## src/rtl/pipe_front_regs.sv

```systemverilog
// IF/ID, ID/EX and EX/MEM pipeline registers for the 5-stage MIPS-style core.
// Define PIPE_STALL_FLUSH_EN to add the stall and flush inputs.
module pipe_front_regs (
    input  logic        clk,
    input  logic        reset,
`ifdef PIPE_STALL_FLUSH_EN
    input  logic        if_id_stall,
    input  logic        id_ex_flush,
    input  logic        ex_mem_flush,
`endif
    input  logic [31:0] if_pc_plus1,
    input  logic [31:0] if_instr,
    output logic [31:0] id_pc_plus1,
    output logic [31:0] id_instr,
    input  logic [31:0] id_rs_data,
    input  logic [31:0] id_rt_data,
    input  logic [31:0] id_sign_ext,
    input  logic [9:0]  id_ctrl,
    output logic [31:0] ex_pc_plus1,
    output logic [31:0] ex_instr,
    output logic [31:0] ex_rs_data,
    output logic [31:0] ex_rt_data,
    output logic [31:0] ex_sign_ext,
    output logic [4:0]  ex_rt_addr,
    output logic [4:0]  ex_rd_addr,
    output logic [9:0]  ex_ctrl,
    input  logic [31:0] ex_branch_target,
    input  logic [31:0] ex_alu_result,
    input  logic        ex_zero,
    input  logic [4:0]  ex_dest_addr,
    output logic [31:0] mem_branch_target,
    output logic [31:0] mem_alu_result,
    output logic [31:0] mem_store_data,
    output logic        mem_zero,
    output logic [4:0]  mem_dest_addr,
    output logic [5:0]  mem_ctrl
);

    logic        w_stall;
    logic        w_id_bubble;
    logic        w_ex_flush;
    logic [5:0]  w_mem_ctrl;

    logic [31:0] r_id_pc_plus1;
    logic [31:0] r_id_instr;

    logic [31:0] r_ex_pc_plus1;
    logic [31:0] r_ex_instr;
    logic [31:0] r_ex_rs_data;
    logic [31:0] r_ex_rt_data;
    logic [31:0] r_ex_sign_ext;
    logic [4:0]  r_ex_rt_addr;
    logic [4:0]  r_ex_rd_addr;
    logic [9:0]  r_ex_ctrl;

    logic [31:0] r_mem_branch_target;
    logic [31:0] r_mem_alu_result;
    logic [31:0] r_mem_store_data;
    logic        r_mem_zero;
    logic [4:0]  r_mem_dest_addr;
    logic [5:0]  r_mem_ctrl;

`ifdef PIPE_STALL_FLUSH_EN
    assign w_stall     = if_id_stall;
    assign w_id_bubble = if_id_stall | id_ex_flush;
    assign w_ex_flush  = ex_mem_flush;
`else
    assign w_stall     = 1'b0;
    assign w_id_bubble = 1'b0;
    assign w_ex_flush  = 1'b0;
`endif

    // Drop regDest, ALUSrc and ALUOp; keep jump..MemWrite and RegWrite
    assign w_mem_ctrl = {r_ex_ctrl[8:4], r_ex_ctrl[0]};

    always_ff @(posedge clk or posedge reset) begin
        if (reset) begin
            r_id_pc_plus1 <= '0;
            r_id_instr    <= '0;
        end else if (!w_stall) begin
            r_id_pc_plus1 <= if_pc_plus1;
            r_id_instr    <= if_instr;
        end
    end

    always_ff @(posedge clk or posedge reset) begin
        if (reset) begin
            r_ex_pc_plus1 <= '0;
            r_ex_instr    <= '0;
            r_ex_rs_data  <= '0;
            r_ex_rt_data  <= '0;
            r_ex_sign_ext <= '0;
            r_ex_rt_addr  <= '0;
            r_ex_rd_addr  <= '0;
            r_ex_ctrl     <= '0;
        end else begin
            r_ex_pc_plus1 <= r_id_pc_plus1;
            r_ex_instr    <= r_id_instr;
            r_ex_rs_data  <= id_rs_data;
            r_ex_rt_data  <= id_rt_data;
            r_ex_sign_ext <= id_sign_ext;
            r_ex_rt_addr  <= r_id_instr[20:16];
            r_ex_rd_addr  <= r_id_instr[15:11];
            r_ex_ctrl     <= w_id_bubble ? 10'd0 : id_ctrl;
        end
    end

    always_ff @(posedge clk or posedge reset) begin
        if (reset) begin
            r_mem_branch_target <= '0;
            r_mem_alu_result    <= '0;
            r_mem_store_data    <= '0;
            r_mem_zero          <= 1'b0;
            r_mem_dest_addr     <= '0;
            r_mem_ctrl          <= '0;
        end else begin
            r_mem_branch_target <= ex_branch_target;
            r_mem_alu_result    <= ex_alu_result;
            r_mem_store_data    <= r_ex_rt_data;
            r_mem_zero          <= w_ex_flush ? 1'b0 : ex_zero;
            r_mem_dest_addr     <= ex_dest_addr;
            r_mem_ctrl          <= w_ex_flush ? 6'd0 : w_mem_ctrl;
        end
    end

    assign id_pc_plus1       = r_id_pc_plus1;
    assign id_instr          = r_id_instr;
    assign ex_pc_plus1       = r_ex_pc_plus1;
    assign ex_instr          = r_ex_instr;
    assign ex_rs_data        = r_ex_rs_data;
    assign ex_rt_data        = r_ex_rt_data;
    assign ex_sign_ext       = r_ex_sign_ext;
    assign ex_rt_addr        = r_ex_rt_addr;
    assign ex_rd_addr        = r_ex_rd_addr;
    assign ex_ctrl           = r_ex_ctrl;
    assign mem_branch_target = r_mem_branch_target;
    assign mem_alu_result    = r_mem_alu_result;
    assign mem_store_data    = r_mem_store_data;
    assign mem_zero          = r_mem_zero;
    assign mem_dest_addr     = r_mem_dest_addr;
    assign mem_ctrl          = r_mem_ctrl;

endmodule

```

## config.mk

```make
export PLATFORM = asap7
export DESIGN_NAME = pipe_front_regs
export DESIGN_NICKNAME = d
export VERILOG_FILES = /design/src/rtl/pipe_front_regs.sv
export SDC_FILE = /design/constraint.sdc
export NUM_CORES = 1
export LEC_CHECK = 0
export ABC_AREA = 1
export CAP_MARGIN = 40
export CORE_AREA = 1 1 19.3 19.5
export CORNER = BC
export CTS_BUF_LIST = BUFx8_ASAP7_75t_R
export DETAILED_ROUTE_END_ITERATION = 12
export DIE_AREA = 0 0 20.3 20.5
export DONT_BUFFER_PORTS = 1
export RECOVER_POWER = 50
export REMOVE_ABC_BUFFERS = 1
export SYNTH_ARGS = -nofsm -noshare
export SYNTH_HDL_FRONTEND = slang
export SYNTH_SLANG_ARGS = --single-unit
```

## constraint.sdc

```tcl
# times in ps, capacitances in fF
create_clock -name clk -period 530 [get_ports clk]
set_clock_uncertainty 20 [all_clocks]
set_input_delay 26.5 -clock clk [delete_from_list [all_inputs] [get_ports clk]]
set_output_delay 26.5 -clock clk [all_outputs]
set_load 5 [all_outputs]
```

==> results of run 1 <==
[per-stage QoR]
| stage | util, % | hold WS, ps | instances |
|---|---|---|---|
| 2_1_floorplan | - | -3.47 | 1027 |
| 3_3_place_gp | 51.9 | -3.43 | 1166 |
| 3_5_place_dp | 51.9 | -3.43 | 1166 |
| 4_1_cts | 60.2 | -60.7 | 1479 |
| 5_1_grt | 65.8 | -60.9 | 1777 |
| 6_report | 65.8 | -57.3 | 1777 |
[power by group]
part           switching, mW  leakage (nW)  internal (mW)
Combinational          0.183          38.3         0.0842
Clock                  0.333          7.85          0.424
Sequential            0.0358          40.8          0.820
Total                  0.552          86.9           1.33
[worst paths after layout]
path                                           from                   end  slack [ps]  cells after the start
worst max-delay path                          reset     mem_store_data[9]         257                      6
worst min-delay path            ex_branch_target[0]  mem_branch_target[0]         -57                      1
worst max register to register      id_pc_plus1[13]       ex_pc_plus1[13]         427                      1
worst min register to register        ex_rt_data[3]     mem_store_data[3]          20                      1
max in group clk                     ex_sign_ext[5]        ex_sign_ext[5]         354                      1
min in group asynchronous                     reset        ex_rt_data[10]          21                      6
[cell usage after synthesis, drive strengths merged]
master,n,area (um2)
INV,343,25.0
DFFASRHQN,342,130
BUF,10,0.729
TIEHI,1,0.0437
[state kept, by name, summed over array words and instances, names as in the netlist]
register and cells:
ex_rd_addr 4, ex_rs_data 32, ex_rt_data 32, ex_rt_addr 4, mem_dest_addr 5, ex_instr 24
ex_sign_ext 32, id_instr 32, mem_ctrl 6, id_pc_plus1 32, mem_zero 1, mem_alu_result 32
mem_branch_target 32, ex_ctrl 10, ex_pc_plus1 32, mem_store_data 32
[routing by layer]
layer / part of all wire [%] / up-vias / GRT usage [%]
M1: - / 3255 / -
M2: 23 / 5138 / 15.3
M3: 47 / 1162 / 18.5
M4: 21 / 371 / 9.49
M5: 8.7 / 0 / 5.78
M6: 0 / 0 / 0
M7: 0 / - / 0
[cells by family (layout without fill, tap and decap cells)]
kind of cell | count (synthesis) | in the layout | synth area share [%]
buffers and inverters | 353 | 957 | 16.6
flip-flops | 342 | 342 | 83.4
other | 1 | 342 | 0.0281
[repair_timing]
action / in CTS / in global routing
endpoints found under the hold margin: 387 / 240
setup endpoints to repair: 0 / 0
hold buffers: 248 / 298
[cell type report]
cell class,count,area (um2),share of cell area (%)
tap,136,3.97,1.80
sequential,342,130,58.8
timing repair buffer,549,40.0,18.1
tie,342,15.0,6.78
inverter,343,22.6,10.3
clock inverter,16,0.816,0.370
clock buffer,49,8.57,3.89
==> results.yml, run 1 <==
outcome:
  status: "complete, but fails checks"
  violations: "negative hold slack, max-capacitance violations, max-slew violations"
sta:
  rsz0062_at_grt: "no"
  slew_violations: 138
  max_freq_mhz: 3670
  post-route-min-period_ps: 273
  setup_ws_ps: 257
  slew-limit-headroom_pct: -72.5
  final_hold_viol_count: 240
  setup_tns_ps: 0
  finalCritPeriodShare_pct: 51.5
  tightest_slew_ps: 552
  setup_viol: 0
  hold_ws_ps: -57.3
power:
  p_leak_nw: 86.9
  total_power_mw: 1.88
  peakVddDrop_uv: 2390
  power.density_mw_per_mm2: 8530
finish:
  final_common_cell: "BUFx2"
  nets: 1858
  final_area_um2: 221
  final_cell_mix: "BUFx2, DFFASRHQNx1, TIEHIx1"
  area_growth_pct: 41.9
  multi_input_area_um2: 0
  nMultiInputCombCells: 0
  diodes: 0
  n_fill_cell: 1300
  drive_above_1_share_pct: 52.7
setup_path:
  crit_path_max_fanout: 137
  critPathBufInv: 6
  path_cells: "BUFx2 > BUFx2 > BUFx2 > BUFx2 > INVx1 > BUFx2"
  slowest_stage: "BUFx2"
  cp_common_cell: "BUFx2"
  arrival_ps: 345
  worstSetupPathType: "in2async"
  cp_top_family: "buffers and inverters"
  worstSetupEndpointType: "async pin"
  crit_required_ps: 602
  cp_slowest_stage_delay_ps: 136
  critPathLaunchType: "input port"
floorplanning:
  die_x_um: 20.3
  coreArea_um2: 335
  ios: 594
  dieArea_um2: 416
  initial_utilization_pct: 46.4
  die_h_um: 20.5
  rows: 68
placed_design:
  place.gp.congestion: 0.624
  hpwl_um: 2670
  post-place-ws_ps: 353
  place_area_um2: 174
  port_buffers: 0
routing:
  postRouteAntennaNets: 0
  totalWireLength_um: 4170
  wl_m2_um: 961
  drt-initial-drc-count: 273
  wl_m4_um: 881
  dr_wl_m3_um: 1960
  vias: 9926
  drc: 0
  vias_per_cell: 5.59
  drtPass1Iterations: 4
  wire_per_inst_um: 2.34
grt:
  grt_usage_pct: 9.78
  grt_overflow: 0
  grt_pass1_vias: 8209
  grt_max_degree: 138
  grt_pass1_wl_um: 4880
clock_network:
  root_buffer: "BUFx8"
  postCtsSetupBuffers: 0
  cts.sink_count: 342
  clk_path_buf_depth: 3
  cts_tree: "built"
  numCtsBuffers: 38
  clk_pin_slew_worst_paths_ps: 13
  cts_max_level: 2
  clock_latency_ps: 62
logic_synthesis:
  syn_inst: 696
  syn_area_um2: 155
  postSynthAreaPerCell_um2: 0.223
  synth_warnings: 1
  ys_types: 4
  ys_ff_latch: 342
  synth_seq_area_share_pct: 83.4
hold_path:
  hold_class: "in2reg"
run:
  maxCapViolCount: 1
No activity file was read; power rests on OpenSTA's default activity.
==> run 2: changes to the inputs <==
Clock period 530 ps to 260 ps, I/O delays scaled along.
==> run 2 against run 1 <==
- the flow finishes with violations (negative hold slack)
- first-iteration DRC count grew 3.3%
- clock power grew 98%
- clock-buffer cell count shrank 2
- via count grew 2.1%
==> results.yml, run 2 (synthesized netlist as in run 1, its figures left out) <==
clock_network:
  postCtsSetupBuffers: 0
  cts_tree: "built"
  clk_path_buf_depth: 3
  numCtsBuffers: 38
  cts_max_level: 2
  clk_pin_slew_worst_paths_ps: 13
  cts.sink_count: 342
  clock_latency_ps: 63
  root_buffer: "BUFx8"
sta:
  rsz0062_at_grt: "no"
  final_hold_viol_count: 240
  finalCritPeriodShare_pct: 74.7
  setup_viol: 0
  slew_violations: 0
  setup_tns_ps: 0
  slew-limit-headroom_pct: 13.2
  tightest_slew_ps: 278
  setup_ws_ps: 65.8
  max_freq_mhz: 5150
  hold_ws_ps: -71.7
  post-route-min-period_ps: 194
finish:
  nets: 1861
  n_fill_cell: 1330
  diodes: 0
  final_core_util_pct: 65.8
  final_common_cell: "BUFx2"
  final_cell_mix: "BUFx2, DFFASRHQNx1, TIEHIx1"
  nMultiInputCombCells: 0
  drive_above_1_share_pct: 52.0
  area_growth_pct: 41.8
  multi_input_area_um2: 0
routing:
  drt-initial-drc-count: 282
  postRouteAntennaNets: 0
  drtPass1Iterations: 4
  totalWireLength_um: 4200
  vias_per_cell: 5.71
  drc: 0
  wire_per_inst_um: 2.36
  vias: 10131
grt:
  grt_usage_pct: 9.82
  grt_pass1_wl_um: 4900
  grt_overflow: 0
  grt_max_degree: 78
  grt_pass1_vias: 8171
power:
  power.density_mw_per_mm2: 17200
  p_leak_nw: 86.6
  peakVddDrop_uv: 5080
setup_path:
  crit_required_ps: 317
  critPathLaunchType: "input port"
  arrival_ps: 251
  crit_path_max_fanout: 77
  worstSetupPathType: "in2async"
  worstSetupEndpointType: "async pin"
floorplanning:
  dieArea_um2: 416
  die_x_um: 20.3
  die_h_um: 20.5
  initial_utilization_pct: 46.4
  ios: 594
  coreArea_um2: 335
  rows: 68
hold_path:
  hold_class: "in2reg"
placed_design:
  post-place-ws_ps: 144
  hpwl_um: 2700
  port_buffers: 0
  place.gp.congestion: 0.616
outcome:
  status: "complete, but fails checks"
  violations: "negative hold slack"
run:
  maxCapViolCount: 0
run 2: cell types whose count changed in the layout (fill, tap and decap cells not counted), moves of 3 or more:
cell | previous run | this run
BUFx2 | 549 | 546
BUFx3 | 0 | 3
BUFx6f | 0 | 3
INVx1 | 92 | 103
INVx3 | 263 | 248
run 2: cell type report:
class / count / area, um2 / share of cell area, %
clock buffer: 47 / 8.22 / 3.73
clock inverter: 12 / 0.860 / 0.390
inverter: 343 / 22.3 / 10.1
sequential: 342 / 130 / 58.8
tap: 136 / 3.97 / 1.80
tie: 342 / 15.0 / 6.79
timing repair buffer: 552 / 40.5 / 18.4
run 2: final timing paths:
| kind | from | endpoint | slack, ps | cells after the start |
|---|---|---|---|---|
| setup / recovery | reset | ex_rt_data[16] | 66 | 7 |
| hold / removal | id_sign_ext[3] | ex_sign_ext[3] | -72 | 1 |
| setup reg to reg | id_pc_plus1[2] | ex_pc_plus1[2] | 156 | 1 |
| hold reg to reg | ex_rt_data[29] | mem_store_data[29] | 21 | 1 |
| max in group clk | ex_rt_addr[1] | ex_rt_addr[1] | 91 | 1 |
| min in group asynchronous | reset | ex_sign_ext[1] | 12 | 6 |
run 2: critical path: stages:
cell and delay [ps]:
BUFx2 11, BUFx2 12, BUFx2 17, INVx6 6
BUFx2 18, BUFx2 96, BUFx6f 48
run 2: power breakdown:
part	internal, mW	switching [mW]
registers	1.67	0.0705
clock network	0.828	0.674
logic	0.174	0.376
run 2: metrics by stage:
stage	total power, mW	instances	area (um2)	hold slack [ps]
floorplan	2.11	1027	170	-17.0
global placement	2.14	1172	175	-16.9
detailed placement	2.14	1172	175	-16.9
CTS	3.70	1478	202	-75.1
global route	3.88	1774	220	-75.4
finish	3.79	1774	220	-71.7
run 2: per-layer routing:
layer,up-vias,track usage (%),wire [um]
M1,3255,-,-
M2,5279,15.9,984
M3,1212,18.3,1960
M4,381,9.91,879
M5,4,5.21,364
M6,0,0,3
M7,-,0,0
run 2: timing repair:
action / 4_1_cts / 5_1_grt
endpoints found under the setup margin: 0 / 0
hold buffers: 247 / 296
hold endpoints to repair: 582 / 240
==> run 3: changes to the inputs <==
Settings changed: ABC_AREA 1 to 0, CORE_AREA 1 1 19.3 19.5 to 1 1 19.6 19.8, DIE_AREA 0 0 20.3 20.5 to 0 0 20.6 20.8.
Clock period 260 ps to 160 ps, I/O delays scaled along.
==> run 3 against run 2 <==
- flip-flop and latch count unchanged
- utilization shrank 1.4 points
- worst hold slack got worse by 4.7 ps
- sequential power grew 63%
- sequential share of layout area fell by 0.42 points
- register-to-register slack lost 98 ps
- clock power is 61% higher
- cell area rose by 0.73%
- wire length fell by 1.4%
- the run still ends with negative hold slack unresolved
- critical path depth decreased by 6
==> results.yml, run 3 (synthesized netlist as in run 1, its figures left out) <==
clock_network:
  clk_path_buf_depth: 3
  cts_tree: "built"
  cts_resized: 0
  clk_pin_slew_worst_paths_ps: 13
  root_buffer: "BUFx8"
  numCtsBuffers: 38
  clock_latency_ps: 63
  postCtsSetupBuffers: 0
  cts.sink_count: 342
  cts_max_level: 2
finish:
  nMultiInputCombCells: 0
  multi_input_area_um2: 0
  n_fill_cell: 1328
  final_common_cell: "BUFx2"
  final_cell_mix: "BUFx2, DFFASRHQNx1, TIEHIx1"
  area_growth_pct: 42.9
  nets: 1864
  sequential_cell_area_um2: 130
  drive_above_1_share_pct: 53.4
  diodes: 0
grt:
  busiest_layer: "M3"
  grt_max_degree: 59
  use_m3_pct: 18.7
  grtUsagem4_pct: 9.09
  grt_usage_pct: 9.98
  grt_pass1_vias: 8228
  grt_overflow: 0
  global_route.usage.m2_pct: 16.4
  grt_pass1_wl_um: 5130
setup_path:
  worstSetupPathType: "reg2out"
  critPathBufInv: 1
  arrival_ps: 129
  slowest_stage: "DFFASRHQNx1"
  critPathLaunchType: "register"
  worstSetupEndpointType: "output port"
  crit_required_ps: 132
  path_cells: "INVx3"
  cp_slowest_stage_delay_ps: 50
  crit_path_max_fanout: 1
  cp_top_family: "flip-flops"
sta:
  post-route-min-period_ps: 157
  setup_tns_ps: 0
  hold_ws_ps: -76.4
  setup_viol: 0
  finalCritPeriodShare_pct: 98.4
  setup_ws_ps: 2.62
  tightest_slew_ps: 157
  rsz0062_at_grt: "yes"
  max_freq_mhz: 6350
  slew_violations: 0
  slew-limit-headroom_pct: 50.8
  final_hold_viol_count: 241
outcome:
  violations: "negative hold slack"
  status: "complete, but fails checks"
hold_path:
  hold_class: "in2reg"
floorplanning:
  dieArea_um2: 428
  rows: 69
  die_h_um: 20.8
  die_x_um: 20.6
  ios: 594
  coreArea_um2: 345
  initial_utilization_pct: 45.0
routing:
  postRouteAntennaNets: 0
  vias_per_cell: 5.62
  drt-initial-drc-count: 263
  drc: 0
  wire_per_inst_um: 2.32
  drtPass1Iterations: 4
  vias: 10005
  totalWireLength_um: 4140
power:
  power.density_mw_per_mm2: 27700
  clock_power_share_pct: 39.3
  switching_share_pct: 29.7
  p_leak_nw: 88.4
  power_frac_comb_pct: 14.7
  peakVddDrop_uv: 9420
  p_seq_share_pct: 46.0
  internal-power_mw: 4.32
  switching_power_mw: 1.82
placed_design:
  hpwl_um: 2790
  post-place-ws_ps: 66.5
  port_buffers: 0
  place.gp.congestion: 0.601
run:
  maxCapViolCount: 0
run 3: cell types whose count changed in the layout (fill, tap and decap cells not counted), sizes merged:
cell	delta
BUF	+2
CKINVDC	-1
INV	+4
run 3: routing by layer:
layer / up-vias / wire (um)
M1: 3263 / -
M4: 398 / 833
M5: 6 / 359
M6: 0 / 0
M3: 1204 / 1990
M7: - / 0
M2: 5134 / 954
run 3: power by group through the flow:
stage | Clock [mW] | Combinational, mW | Sequential (mW)
final | 2.42 | 0.904 | 2.83
after global routing | 2.53 | 0.940 | 2.83
after CTS | 2.42 | 0.742 | 2.84
after detailed placement | 0 | 0.594 | 2.89
after global placement | 0 | 0.594 | 2.89
after floorplan | 0 | 0.524 | 2.91
run 3: layout make-up:
class                 instances  share of cell area, %
Clock inverter               15                  0.348
Sequential cell             342                   58.4
Tie cell                    342                   6.74
Timing Repair Buffer        555                   18.7
Clock buffer                 46                   3.62
Tap cell                    138                   1.81
Inverter                    343                   10.4
run 3: final timing paths:
check / from / endpoint / slack [ps] / depth (start not counted)
worst max-delay path: ex_ctrl[9] / ex_ctrl[9] / 3 / 1
worst min-delay path: if_pc_plus1[4] / id_pc_plus1[4] / -76 / 1
worst max register to register: id_pc_plus1[13] / ex_pc_plus1[13] / 59 / 1
worst min register to register: id_instr[8] / ex_instr[8] / 20 / 1
max in group asynchronous: reset / mem_alu_result[4] / 19 / 6
min in group asynchronous: reset / ex_sign_ext[30] / -0.3 / 5
run 3: timing repair:
| action | CTS | global route |
|---|---|---|
| hold buffers | 248 | 298 |
| endpoints found under the setup margin | 1 | 18 |
| endpoints found under the hold margin | 582 | 240 |
run 3: per-stage QoR:
stage                     power, mW  cell area (um2)  hold slack (ps)  instances  util, %
final                          6.15              222            -76.4       1781     64.3
after global routing           6.30              222            -79.8       1781     64.3
after CTS                      6.00              202            -79.6       1483     58.6
after detailed placement       3.48              175            -21.9       1174     50.8
after global placement         3.48              175            -21.9       1174     50.8
after floorplan                3.43              170            -22.0       1027        -
